## config.mk

```make
export PLATFORM = ihp-sg13g2
export DESIGN_NAME = timed_overlay_flat
export DESIGN_NICKNAME = d
export VERILOG_FILES = /design/src/rtl/timed_overlay_if.sv /design/src/rtl/timed_overlay.sv /design/src/flat_wrapper.sv
export SDC_FILE = /design/constraint.sdc
export NUM_CORES = 1
export LEC_CHECK = 0
export CORE_ASPECT_RATIO = 2
export CORE_MARGIN = 20
export CORE_UTILIZATION = 45
export DETAILED_ROUTE_END_ITERATION = 16
export DONT_BUFFER_PORTS = 1
export PLACE_DENSITY = 0.67
export SKIP_LAST_GASP = 1
export SYNTH_ARGS = -nofsm -noshare
export SYNTH_HDL_FRONTEND = slang
export SYNTH_SLANG_ARGS = --single-unit
```

## constraint.sdc

```tcl
create_clock -name clk -period 1.3 [get_ports clk]
set_input_delay 0.26 -clock clk [delete_from_list [all_inputs] [get_ports clk]]
set_output_delay 0.26 -clock clk [all_outputs]
set_load 0.02 [all_outputs]
```

## src/rtl/timed_overlay_if.sv

```systemverilog
`default_nettype none
// ============================================================================
// Module      : timed_overlay_if
// Description : Control, geometry and pixel-plot signals of the timed overlay.
// Revision    : 1.0 - initial release
// ============================================================================
interface timed_overlay_if #(
    parameter int X_W = 9,
    parameter int Y_W = 8,
    parameter int C_W = 3
);
    logic           start;
    logic           abort;
    logic           frame_tick;
    logic [X_W-1:0] ax;
    logic [X_W-1:0] bx;
    logic [Y_W-1:0] ay;
    logic [Y_W-1:0] by;
    logic [C_W-1:0] color_in;
    logic [X_W-1:0] x_out;
    logic [Y_W-1:0] y_out;
    logic [C_W-1:0] color_out;
    logic           plot_out;
    logic           done;
    logic           busy;

    modport master (
        output start, abort, frame_tick, ax, bx, ay, by, color_in,
        input  x_out, y_out, color_out, plot_out, done, busy
    );

    modport slave (
        input  start, abort, frame_tick, ax, bx, ay, by, color_in,
        output x_out, y_out, color_out, plot_out, done, busy
    );
endinterface
`default_nettype wire

```

## src/rtl/timed_overlay.sv

```systemverilog
`default_nettype none
// ============================================================================
// Module      : timed_overlay
// Description : Draws a filled rectangle, holds it for a number of frame
//               ticks, optionally erases it, then pulses done.
// Revision    : 1.0 - initial release
// ============================================================================
module timed_overlay #(
    parameter int X_W         = 9,
    parameter int Y_W         = 8,
    parameter int C_W         = 3,
    parameter int HOLD_FRAMES = 30,
    parameter int CNT_W       = 5,
    parameter bit ERASE_EN    = 1'b1,
    parameter int ERASE_COLOR = 0
) (
    input  wire logic      clk,
    input  wire logic      reset_n,
    timed_overlay_if.slave bus
);

    localparam logic [2:0] c_st_idle  = 3'd0;
    localparam logic [2:0] c_st_draw  = 3'd1;
    localparam logic [2:0] c_st_hold  = 3'd2;
    localparam logic [2:0] c_st_erase = 3'd3;
    localparam logic [2:0] c_st_done  = 3'd4;

    localparam logic [CNT_W-1:0] c_hold_last   = CNT_W'(HOLD_FRAMES);
    localparam logic [C_W-1:0]   c_erase_color = C_W'(ERASE_COLOR);
    localparam bit               c_has_hold    = (HOLD_FRAMES != 0);

    logic [2:0]       r_state,  w_state_nxt;
    logic [X_W-1:0]   r_sx,     w_sx_nxt;
    logic [Y_W-1:0]   r_sy,     w_sy_nxt;
    logic [X_W-1:0]   r_xmin,   w_xmin_nxt;
    logic [X_W-1:0]   r_xmax,   w_xmax_nxt;
    logic [Y_W-1:0]   r_ymin,   w_ymin_nxt;
    logic [Y_W-1:0]   r_ymax,   w_ymax_nxt;
    logic [C_W-1:0]   r_color,  w_color_nxt;
    logic [CNT_W-1:0] r_cnt,    w_cnt_nxt;

    logic [X_W-1:0]   r_x_out,     w_x_out_nxt;
    logic [Y_W-1:0]   r_y_out,     w_y_out_nxt;
    logic [C_W-1:0]   r_color_out, w_color_out_nxt;
    logic             r_plot,      w_plot_nxt;
    logic             r_done,      w_done_nxt;
    logic             r_busy,      w_busy_nxt;

    logic             w_last;
    logic             w_abort;
    logic             w_scanning;
    logic [X_W-1:0]   w_adv_x;
    logic [Y_W-1:0]   w_adv_y;
    logic [CNT_W-1:0] w_cnt_inc;

    // Last pixel is detected before incrementing, so all-ones corners never wrap
    assign w_last     = (r_sx == r_xmax) && (r_sy == r_ymax);
    assign w_adv_x    = (r_sx == r_xmax) ? r_xmin : (r_sx + X_W'(1));
    assign w_adv_y    = (r_sx == r_xmax) ? (r_sy + Y_W'(1)) : r_sy;
    assign w_cnt_inc  = r_cnt + CNT_W'(1);
    assign w_abort    = bus.abort && (r_state != c_st_idle);
    assign w_scanning = (r_state == c_st_draw) || (r_state == c_st_erase);

    always_ff @(posedge clk or negedge reset_n) begin
        if (!reset_n) begin
            r_state     <= c_st_idle;
            r_sx        <= '0;
            r_sy        <= '0;
            r_xmin      <= '0;
            r_xmax      <= '0;
            r_ymin      <= '0;
            r_ymax      <= '0;
            r_color     <= '0;
            r_cnt       <= '0;
            r_x_out     <= '0;
            r_y_out     <= '0;
            r_color_out <= '0;
            r_plot      <= 1'b0;
            r_done      <= 1'b0;
            r_busy      <= 1'b0;
        end else begin
            r_state     <= w_state_nxt;
            r_sx        <= w_sx_nxt;
            r_sy        <= w_sy_nxt;
            r_xmin      <= w_xmin_nxt;
            r_xmax      <= w_xmax_nxt;
            r_ymin      <= w_ymin_nxt;
            r_ymax      <= w_ymax_nxt;
            r_color     <= w_color_nxt;
            r_cnt       <= w_cnt_nxt;
            r_x_out     <= w_x_out_nxt;
            r_y_out     <= w_y_out_nxt;
            r_color_out <= w_color_out_nxt;
            r_plot      <= w_plot_nxt;
            r_done      <= w_done_nxt;
            r_busy      <= w_busy_nxt;
        end
    end

    always_comb begin
        w_state_nxt = r_state;
        w_sx_nxt    = r_sx;
        w_sy_nxt    = r_sy;
        w_xmin_nxt  = r_xmin;
        w_xmax_nxt  = r_xmax;
        w_ymin_nxt  = r_ymin;
        w_ymax_nxt  = r_ymax;
        w_color_nxt = r_color;
        w_cnt_nxt   = r_cnt;

        case (r_state)
            c_st_idle: begin
                if (bus.start) begin
                    w_xmin_nxt  = (bus.ax < bus.bx) ? bus.ax : bus.bx;
                    w_xmax_nxt  = (bus.ax < bus.bx) ? bus.bx : bus.ax;
                    w_ymin_nxt  = (bus.ay < bus.by) ? bus.ay : bus.by;
                    w_ymax_nxt  = (bus.ay < bus.by) ? bus.by : bus.ay;
                    w_color_nxt = bus.color_in;
                    w_sx_nxt    = w_xmin_nxt;
                    w_sy_nxt    = w_ymin_nxt;
                    w_state_nxt = c_st_draw;
                end
            end
            c_st_draw: begin
                if (!w_last) begin
                    w_sx_nxt = w_adv_x;
                    w_sy_nxt = w_adv_y;
                end else if (c_has_hold) begin
                    w_cnt_nxt   = '0;
                    w_state_nxt = c_st_hold;
                end else if (ERASE_EN) begin
                    w_sx_nxt    = r_xmin;
                    w_sy_nxt    = r_ymin;
                    w_state_nxt = c_st_erase;
                end else begin
                    w_state_nxt = c_st_done;
                end
            end
            c_st_hold: begin
                if (bus.frame_tick) begin
                    if (w_cnt_inc == c_hold_last) begin
                        if (ERASE_EN) begin
                            w_sx_nxt    = r_xmin;
                            w_sy_nxt    = r_ymin;
                            w_state_nxt = c_st_erase;
                        end else begin
                            w_state_nxt = c_st_done;
                        end
                    end else begin
                        w_cnt_nxt = w_cnt_inc;
                    end
                end
            end
            c_st_erase: begin
                if (!w_last) begin
                    w_sx_nxt = w_adv_x;
                    w_sy_nxt = w_adv_y;
                end else begin
                    w_state_nxt = c_st_done;
                end
            end
            c_st_done: w_state_nxt = c_st_idle;
            default:   w_state_nxt = c_st_idle;
        endcase

        if (w_abort) begin
            w_state_nxt = c_st_idle;
        end
    end

    // Outputs are a registered view of the current state; abort silences them at once
    always_comb begin
        w_x_out_nxt     = r_x_out;
        w_y_out_nxt     = r_y_out;
        w_color_out_nxt = r_color_out;
        w_plot_nxt      = w_scanning && !w_abort;
        w_done_nxt      = (r_state == c_st_done) && !w_abort;
        w_busy_nxt      = (r_state != c_st_idle) && !w_abort;
        if (w_scanning) begin
            w_x_out_nxt     = r_sx;
            w_y_out_nxt     = r_sy;
            w_color_out_nxt = (r_state == c_st_erase) ? c_erase_color : r_color;
        end
    end

    assign bus.x_out     = r_x_out;
    assign bus.y_out     = r_y_out;
    assign bus.color_out = r_color_out;
    assign bus.plot_out  = r_plot;
    assign bus.done      = r_done;
    assign bus.busy      = r_busy;

endmodule
`default_nettype wire

```

## src/flat_wrapper.sv

```systemverilog
// flat-port wrapper written by rule: the top's interface ports become plain ports
module timed_overlay_flat 
#(
    parameter int X_W         = 9,
    parameter int Y_W         = 8,
    parameter int C_W         = 3,
    parameter int HOLD_FRAMES = 30,
    parameter int CNT_W       = 5,
    parameter bit ERASE_EN    = 1'b1,
    parameter int ERASE_COLOR = 0
)
  (clk, reset_n, bus_start, bus_abort, bus_frame_tick, bus_ax, bus_bx, bus_ay, bus_by, bus_color_in, bus_x_out, bus_y_out, bus_color_out, bus_plot_out, bus_done, bus_busy);
  timed_overlay_if #(.X_W(X_W), .Y_W(Y_W), .C_W(C_W)) bus_i ();
  input  wire logic clk;
  input  wire logic reset_n;
  input wire logic [$bits(bus_i.start)-1:0] bus_start;
  input wire logic [$bits(bus_i.abort)-1:0] bus_abort;
  input wire logic [$bits(bus_i.frame_tick)-1:0] bus_frame_tick;
  input wire logic [$bits(bus_i.ax)-1:0] bus_ax;
  input wire logic [$bits(bus_i.bx)-1:0] bus_bx;
  input wire logic [$bits(bus_i.ay)-1:0] bus_ay;
  input wire logic [$bits(bus_i.by)-1:0] bus_by;
  input wire logic [$bits(bus_i.color_in)-1:0] bus_color_in;
  output wire logic [$bits(bus_i.x_out)-1:0] bus_x_out;
  output wire logic [$bits(bus_i.y_out)-1:0] bus_y_out;
  output wire logic [$bits(bus_i.color_out)-1:0] bus_color_out;
  output wire logic [$bits(bus_i.plot_out)-1:0] bus_plot_out;
  output wire logic [$bits(bus_i.done)-1:0] bus_done;
  output wire logic [$bits(bus_i.busy)-1:0] bus_busy;
  assign bus_i.start = bus_start;
  assign bus_i.abort = bus_abort;
  assign bus_i.frame_tick = bus_frame_tick;
  assign bus_i.ax = bus_ax;
  assign bus_i.bx = bus_bx;
  assign bus_i.ay = bus_ay;
  assign bus_i.by = bus_by;
  assign bus_i.color_in = bus_color_in;
  assign bus_x_out = bus_i.x_out;
  assign bus_y_out = bus_i.y_out;
  assign bus_color_out = bus_i.color_out;
  assign bus_plot_out = bus_i.plot_out;
  assign bus_done = bus_i.done;
  assign bus_busy = bus_i.busy;
  timed_overlay #(.X_W(X_W), .Y_W(Y_W), .C_W(C_W), .HOLD_FRAMES(HOLD_FRAMES), .CNT_W(CNT_W), .ERASE_EN(ERASE_EN), .ERASE_COLOR(ERASE_COLOR)) u_core (.clk(clk), .reset_n(reset_n), .bus(bus_i));
endmodule
```

# After elaboration in Yosys (flattened, before gate mapping)
# Index checks and enable logic that the tools add are counted.
[classes]
add_sub_neg = 3
order_cmp = 2
n_eq_ne = 19
muxes = 28
n_reduce_logical = 17
[ops]
columns = ["op", "n"]
rows = [
  ["2-to-1 mux 9 bit", 7],
  ["2-to-1 mux 8 bit", 7],
  ["one-hot mux 9 bit (3 select lines)", 1],
  ["one-hot mux 8 bit (3 select lines)", 1],
  ["2-to-1 mux 3 bit", 7],
  ["2-to-1 mux 5 bit", 3],
  ["one-hot mux 3 bit (4 select lines)", 1],
  ["one-hot mux 5 bit (2 select lines)", 1],
  ["AND reduction 5 bit", 2],
  ["adder 9 x 1 -> 9 bit (second input constant)", 1],
  ["equality test 9 bit", 1],
  ["< comparator 9 bit", 1],
  ["inequality test 3 x 1 -> 1 bit (second input constant)", 3],
  ["adder 8 x 1 -> 8 bit (second input constant)", 1],
  ["equality test 8 bit", 1],
  ["< comparator 8 bit", 1],
  ["inequality test 2 bit (second input constant)", 4],
  ["equality test 3 x 2 -> 1 bit (second input constant)", 2],
  ["inequality test 2 x 1 -> 1 bit (second input constant)", 3],
  ["inequality test 3 x 2 -> 1 bit (second input constant)", 2],
  ["AND reduction 6 bit", 1],
  ["nonzero test 3 bit", 2],
  ["adder 5 x 1 -> 5 bit (second input constant)", 1],
  ["equality test 5 bit (second input constant)", 1],
  ["10 further kinds", 14],
]
[totals]
ff_bits = 85
in_bits = 42
output_inout_bits = 23
elab_cells = 84

# Depth between registers and ports, before layout
[depth]
word_depth = 6
depth_mapped = 11
depth_no_buf = 7

# Worst setup path before layout
# No wires, ideal clock.
[synth_path]
path_type = "input to register"
startpoint = "in bus_ax[8]"
endpoint = "reg u_core.r_xmax[0]"
setup_time_ps = 122
arrival_ps = 1268
required_ps = 1178
slack_ps = -90
cell_stages = 9
path_buffers = 3
path_cell_list = "buf_2 -> a221oi_1 -> nand2_1 -> or3_1 -> buf_2 -> nand2_1 -> buf_2 -> mux2_1 -> mux2_1"
[synth_via]
elab_chain_cells = 2
[synth_rtl]
columns = ["element", "line_no", "source"]
rows = [
  ["start, declared", "flat_wrapper.sv:19", "input wire logic [$bits(bus_i.ax)-1:0] bus_ax;"],
  ["< comparator 9 bit", "timed_overlay.sv:115", "w_xmax_nxt = (bus.ax < bus.bx) ? bus.bx : bus.ax;"],
  ["2-to-1 mux 9 bit", "timed_overlay.sv:115", ""],
  ["end signal, assigned", "timed_overlay.sv:86", "r_xmax <= w_xmax_nxt;"],
  ["end, declared", "timed_overlay.sv:36", "logic [X_W-1:0] r_xmax, w_xmax_nxt;"],
]
# Every way passes these cells.
# A chain may end at the register's enable or synchronous reset.

# Worst setup path after layout
[layout_path]
startpoint = "reg u_core.r_xmax[7]"
endpoint = "reg u_core.r_sx[1]"
[layout_via]
elab_chain_cells = 4
word_cells_on_any_way = 7
classes_between = "2 x eq/ne; 3 x mux; 2 x reduce/logical"
[layout_rtl]
columns = ["element", "line_no", "source"]
rows = [
  ["equality test 9 bit (*)", "timed_overlay.sv:57, timed_overlay.sv:58", ""],
  ["2-to-1 mux 9 bit / logical AND 1 bit (equally long branches)", "timed_overlay.sv:58, timed_overlay.sv:57", ""],
  ["2-to-1 mux 9 bit / inequality test 2 bit (equally long branches)", "n/a", ""],
  ["one-hot mux 9 bit (3 select lines) / AND reduction 5 bit (equally long branches)", "n/a", ""],
  ["end signal, assigned", "timed_overlay.sv:83", "r_sx <= w_sx_nxt;"],
  ["end, declared", "timed_overlay.sv:33", "logic [X_W-1:0] r_sx, w_sx_nxt;"],
]
# Every way passes the cells marked *; elsewhere a longest branch is shown, timed or not. The select of a mux whose other input is x is not followed.

==> metrics.md <==
| Metric | Value |
|---|---|
| Status | finished, violations left |
| Failing checks | max-fanout violations, negative setup slack |
| Clock skew | 0.0101 ns |
| Clock tree sinks | 85 |
| GR Util All Layers | 7.63% |
| H-Tree Depth | 4 |
| Initial Util | 45.8% |
| Number of global-route vias before repair | 3982 |
| Gpl congestion | 0.523 |
| Fin cells | 651 |
| Final setup violation count | 47 |
| Post-synthesis mux area share | 8.73% |
| Main combinational cell family by area after synthesis | simple AND/OR/NAND/NOR gates |
| Simple-gate share of the synthesized area | 15.7% |
| Max Cap Viol | 0 |
| Slew headroom | 89.7% |
| PwrDens | 926 mW/mm^2 |
| Fraction of the cycle the final worst path needs | 108% |
| Syn Nets | 576 |
| Seq/Total Area, Yosys | 46.6% |
| CP Launch Type | flip-flop |
| DRT Metal2 WL | 10.8 mm |
| Clock Root Buffer | buf_8 |
| CTS tree | done |
| HPWL Detailed | 14.1 mm |
| Worst Setup End Kind | flip-flop |
| Placed cell count | 591 |
| Area delta synth->final | 19.0% |
| Maximum clock rate | 710 MHz |
| Post-route minimum period | 1.41 ns |
| CP arrival | 1.57 ns |
| Longest Clk Path Bufs | 2 |
| IO Pins | 65 |
| Metal4 Wirelength | 1.13 mm |
| Routed via count | 4263 |
| Final max-slew violation count | 0 |
| Final Util | 54.4% |
| Post-synthesis xor/xnor area fraction | 4.55% |
| Top_reg_cell synth | dfrbpq_1 |
| First-pass GRT wire length | 27.7 mm |
| Worst-Skew Late Latency | 0.30 ns |
| Post-synthesis cell area | 0.00894 sq mm |
| Hold WS | 0.0287 ns |
| Worst vdd ir | 9.29 mV |
| # DRC | 0 |
| Pwr Total | 9.85 mW |
| Final hold viol count | 0 |
| Number of inserted diodes | 0 |
| Seq cells post-synth | 85 |
| Cell taking the most area after synthesis | dfrbpq_1 |
| Final ANT Viol Nets | 0 |
| TritonCTS Buffers | 17 |
| Synth warnings | 1 |
| Top cells by area, synth | dfrbpq_1, mux2_1, o21ai_1 |
| DIE AREA | 0.0334 sq mm |
| Post-DR vias/cell | 6.55 |
| Well-Tap Cells | 0 |
| Min-delay worst type | in -> reg |
| Die H | 239 um |
| Share of layout cells above drive strength 1 | 13.2% |
| Worst setup slack after layout | -0.108 ns |
| Pre-CTS WS | -0.224 ns |
| CP Max Fanout | 8 |
| WP data required | 1.46 ns |
| FP Rows | 52 |
| Final net count | 680 |
| Initial DRC count | 293 |
| Largest net degree at the start of global routing | 86 |
| Commonest non-fill, non-tap cell in the layout | buf_1 |
| PortBufs | 0 |
| Overflow after GRT | 0 |
| Complex-gate fraction of the synthesized area | 15.4% |
| Setup TNS | -2.09 ns |
| Initial antenna violation count | 0 |
| Leakage power total | 636 nW |
| Metal3 routed WL | 6.44 mm |
| Yosys cell types | 36 |
| Max-fanout violation count | 1 |
| Final Instance Area | 0.0106 sq mm |
| Crit path kind | reg -> reg |
| WL/cell | 28.2 um |
| Worst-path clk slew | 0.03 ns |
| Most frequent cells in the layout | buf_1, dfrbpq_1, o21ai_1 |
| Synth top area share | 46.6% |
| RSZ-0062 raised after global routing | yes |
| Placed Area | 0.00927 sq mm |
| Mapped Cells | 534 |
| Width of the die | 140 um |
| Syn avg cell area | 16.7 sq um |
| Slew @ Worst Pin | 0.258 ns |
| Pre-Repair DR Iteration Count | 4 |
| WL final | 18.3 mm |
| Core Box Area | 0.0195 sq mm |
[worst paths after layout]
kind | end | from | cells past startpoint | slack, ns
worst max-delay path | u_core.r_sx[1] | u_core.r_xmax[7] | 9 | -0.11
worst min-delay path | u_core.bus.done | bus_abort | 1 | 0.03
worst max register to register | u_core.r_sx[1] | u_core.r_xmax[7] | 9 | -0.11
worst min register to register | u_core.bus.color_out[2] | u_core.r_color[2] | 2 | 0.30
max in group asynchronous | u_core.r_sx[6] | reset_n | 0 | 1.15
min in group asynchronous | u_core.bus.color_out[1] | reset_n | 0 | 0.07
[kinds of logic after synthesis]
logic type / after synthesis
AO/OA/AOI/OAI: 138
flip-flops: 85
XOR/XNOR: 28
AND/OR/NAND/NOR: 157
multiplexers: 43
buffers and inverters: 83
[flip-flops by register name, summed over array words and instances, names as in the netlist, 5 cells and up]
register	count
u_core.bus.x_out	9
u_core.bus.y_out	8
u_core.r_cnt	5
u_core.r_sx	9
u_core.r_sy	8
u_core.r_xmax	9
u_core.r_xmin	9
u_core.r_ymax	8
u_core.r_ymin	8
[cell usage after synthesis (13+ instances only)]
| library cell | n |
|---|---|
| nor2_1 | 20 |
| a21oi_1 | 25 |
| a22oi_1 | 17 |
| o21ai_1 | 78 |
| mux2_1 | 43 |
| inv_1 | 48 |
| nor2b_1 | 15 |
| a221oi_1 | 13 |
| dfrbpq_1 | 85 |
| nand2_1 | 46 |
| nand3_1 | 15 |
| xnor2_1 | 27 |
[report_power, final]
group / switching [mW] / internal, mW
clock network: 0.843 / 1.90
logic: 1.01 / 1.01
registers: 0.502 / 4.58
total: 2.35 / 7.49
[timing repair]
item,in CTS,in global routing
setup endpoints to repair,56,56
resized for setup,4,38
setup buffers,21,11
hold endpoints to repair,2,0
pin swaps,11,23
hold buffers,1,0
[per-layer routing]
layer / vias up / part of all wire (%) / global-route usage [%]
Metal1: 2131 / - / -
Metal2: 1970 / 59 / 22.7
Metal3: 162 / 35 / 9.07
Metal4: 0 / 6.2 / 0.498
Metal5: - / 0 / 0
[worst max-delay path: stages (launching register included)]
cell and delay (ns):
dfrbpq_2 0.19, xnor2_1 0.14, nand3_1 0.15, nor3_2 0.13, buf_2 0.13, and3_2 0.14
nand2b_2 0.12, buf_8 0.10, a221oi_1 0.04, a22oi_1 0.12
[layout make-up]
type / instances / area (sq um)
clock inverter: 11 / 59.9
timing repair buffer: 119 / 1280
fill: 1054 / 8900
multi-input combinational: 366 / 4080
sequential: 85 / 4170
clock buffer: 21 / 778
inverter: 49 / 269
Power figures use the tool's default switching activity.
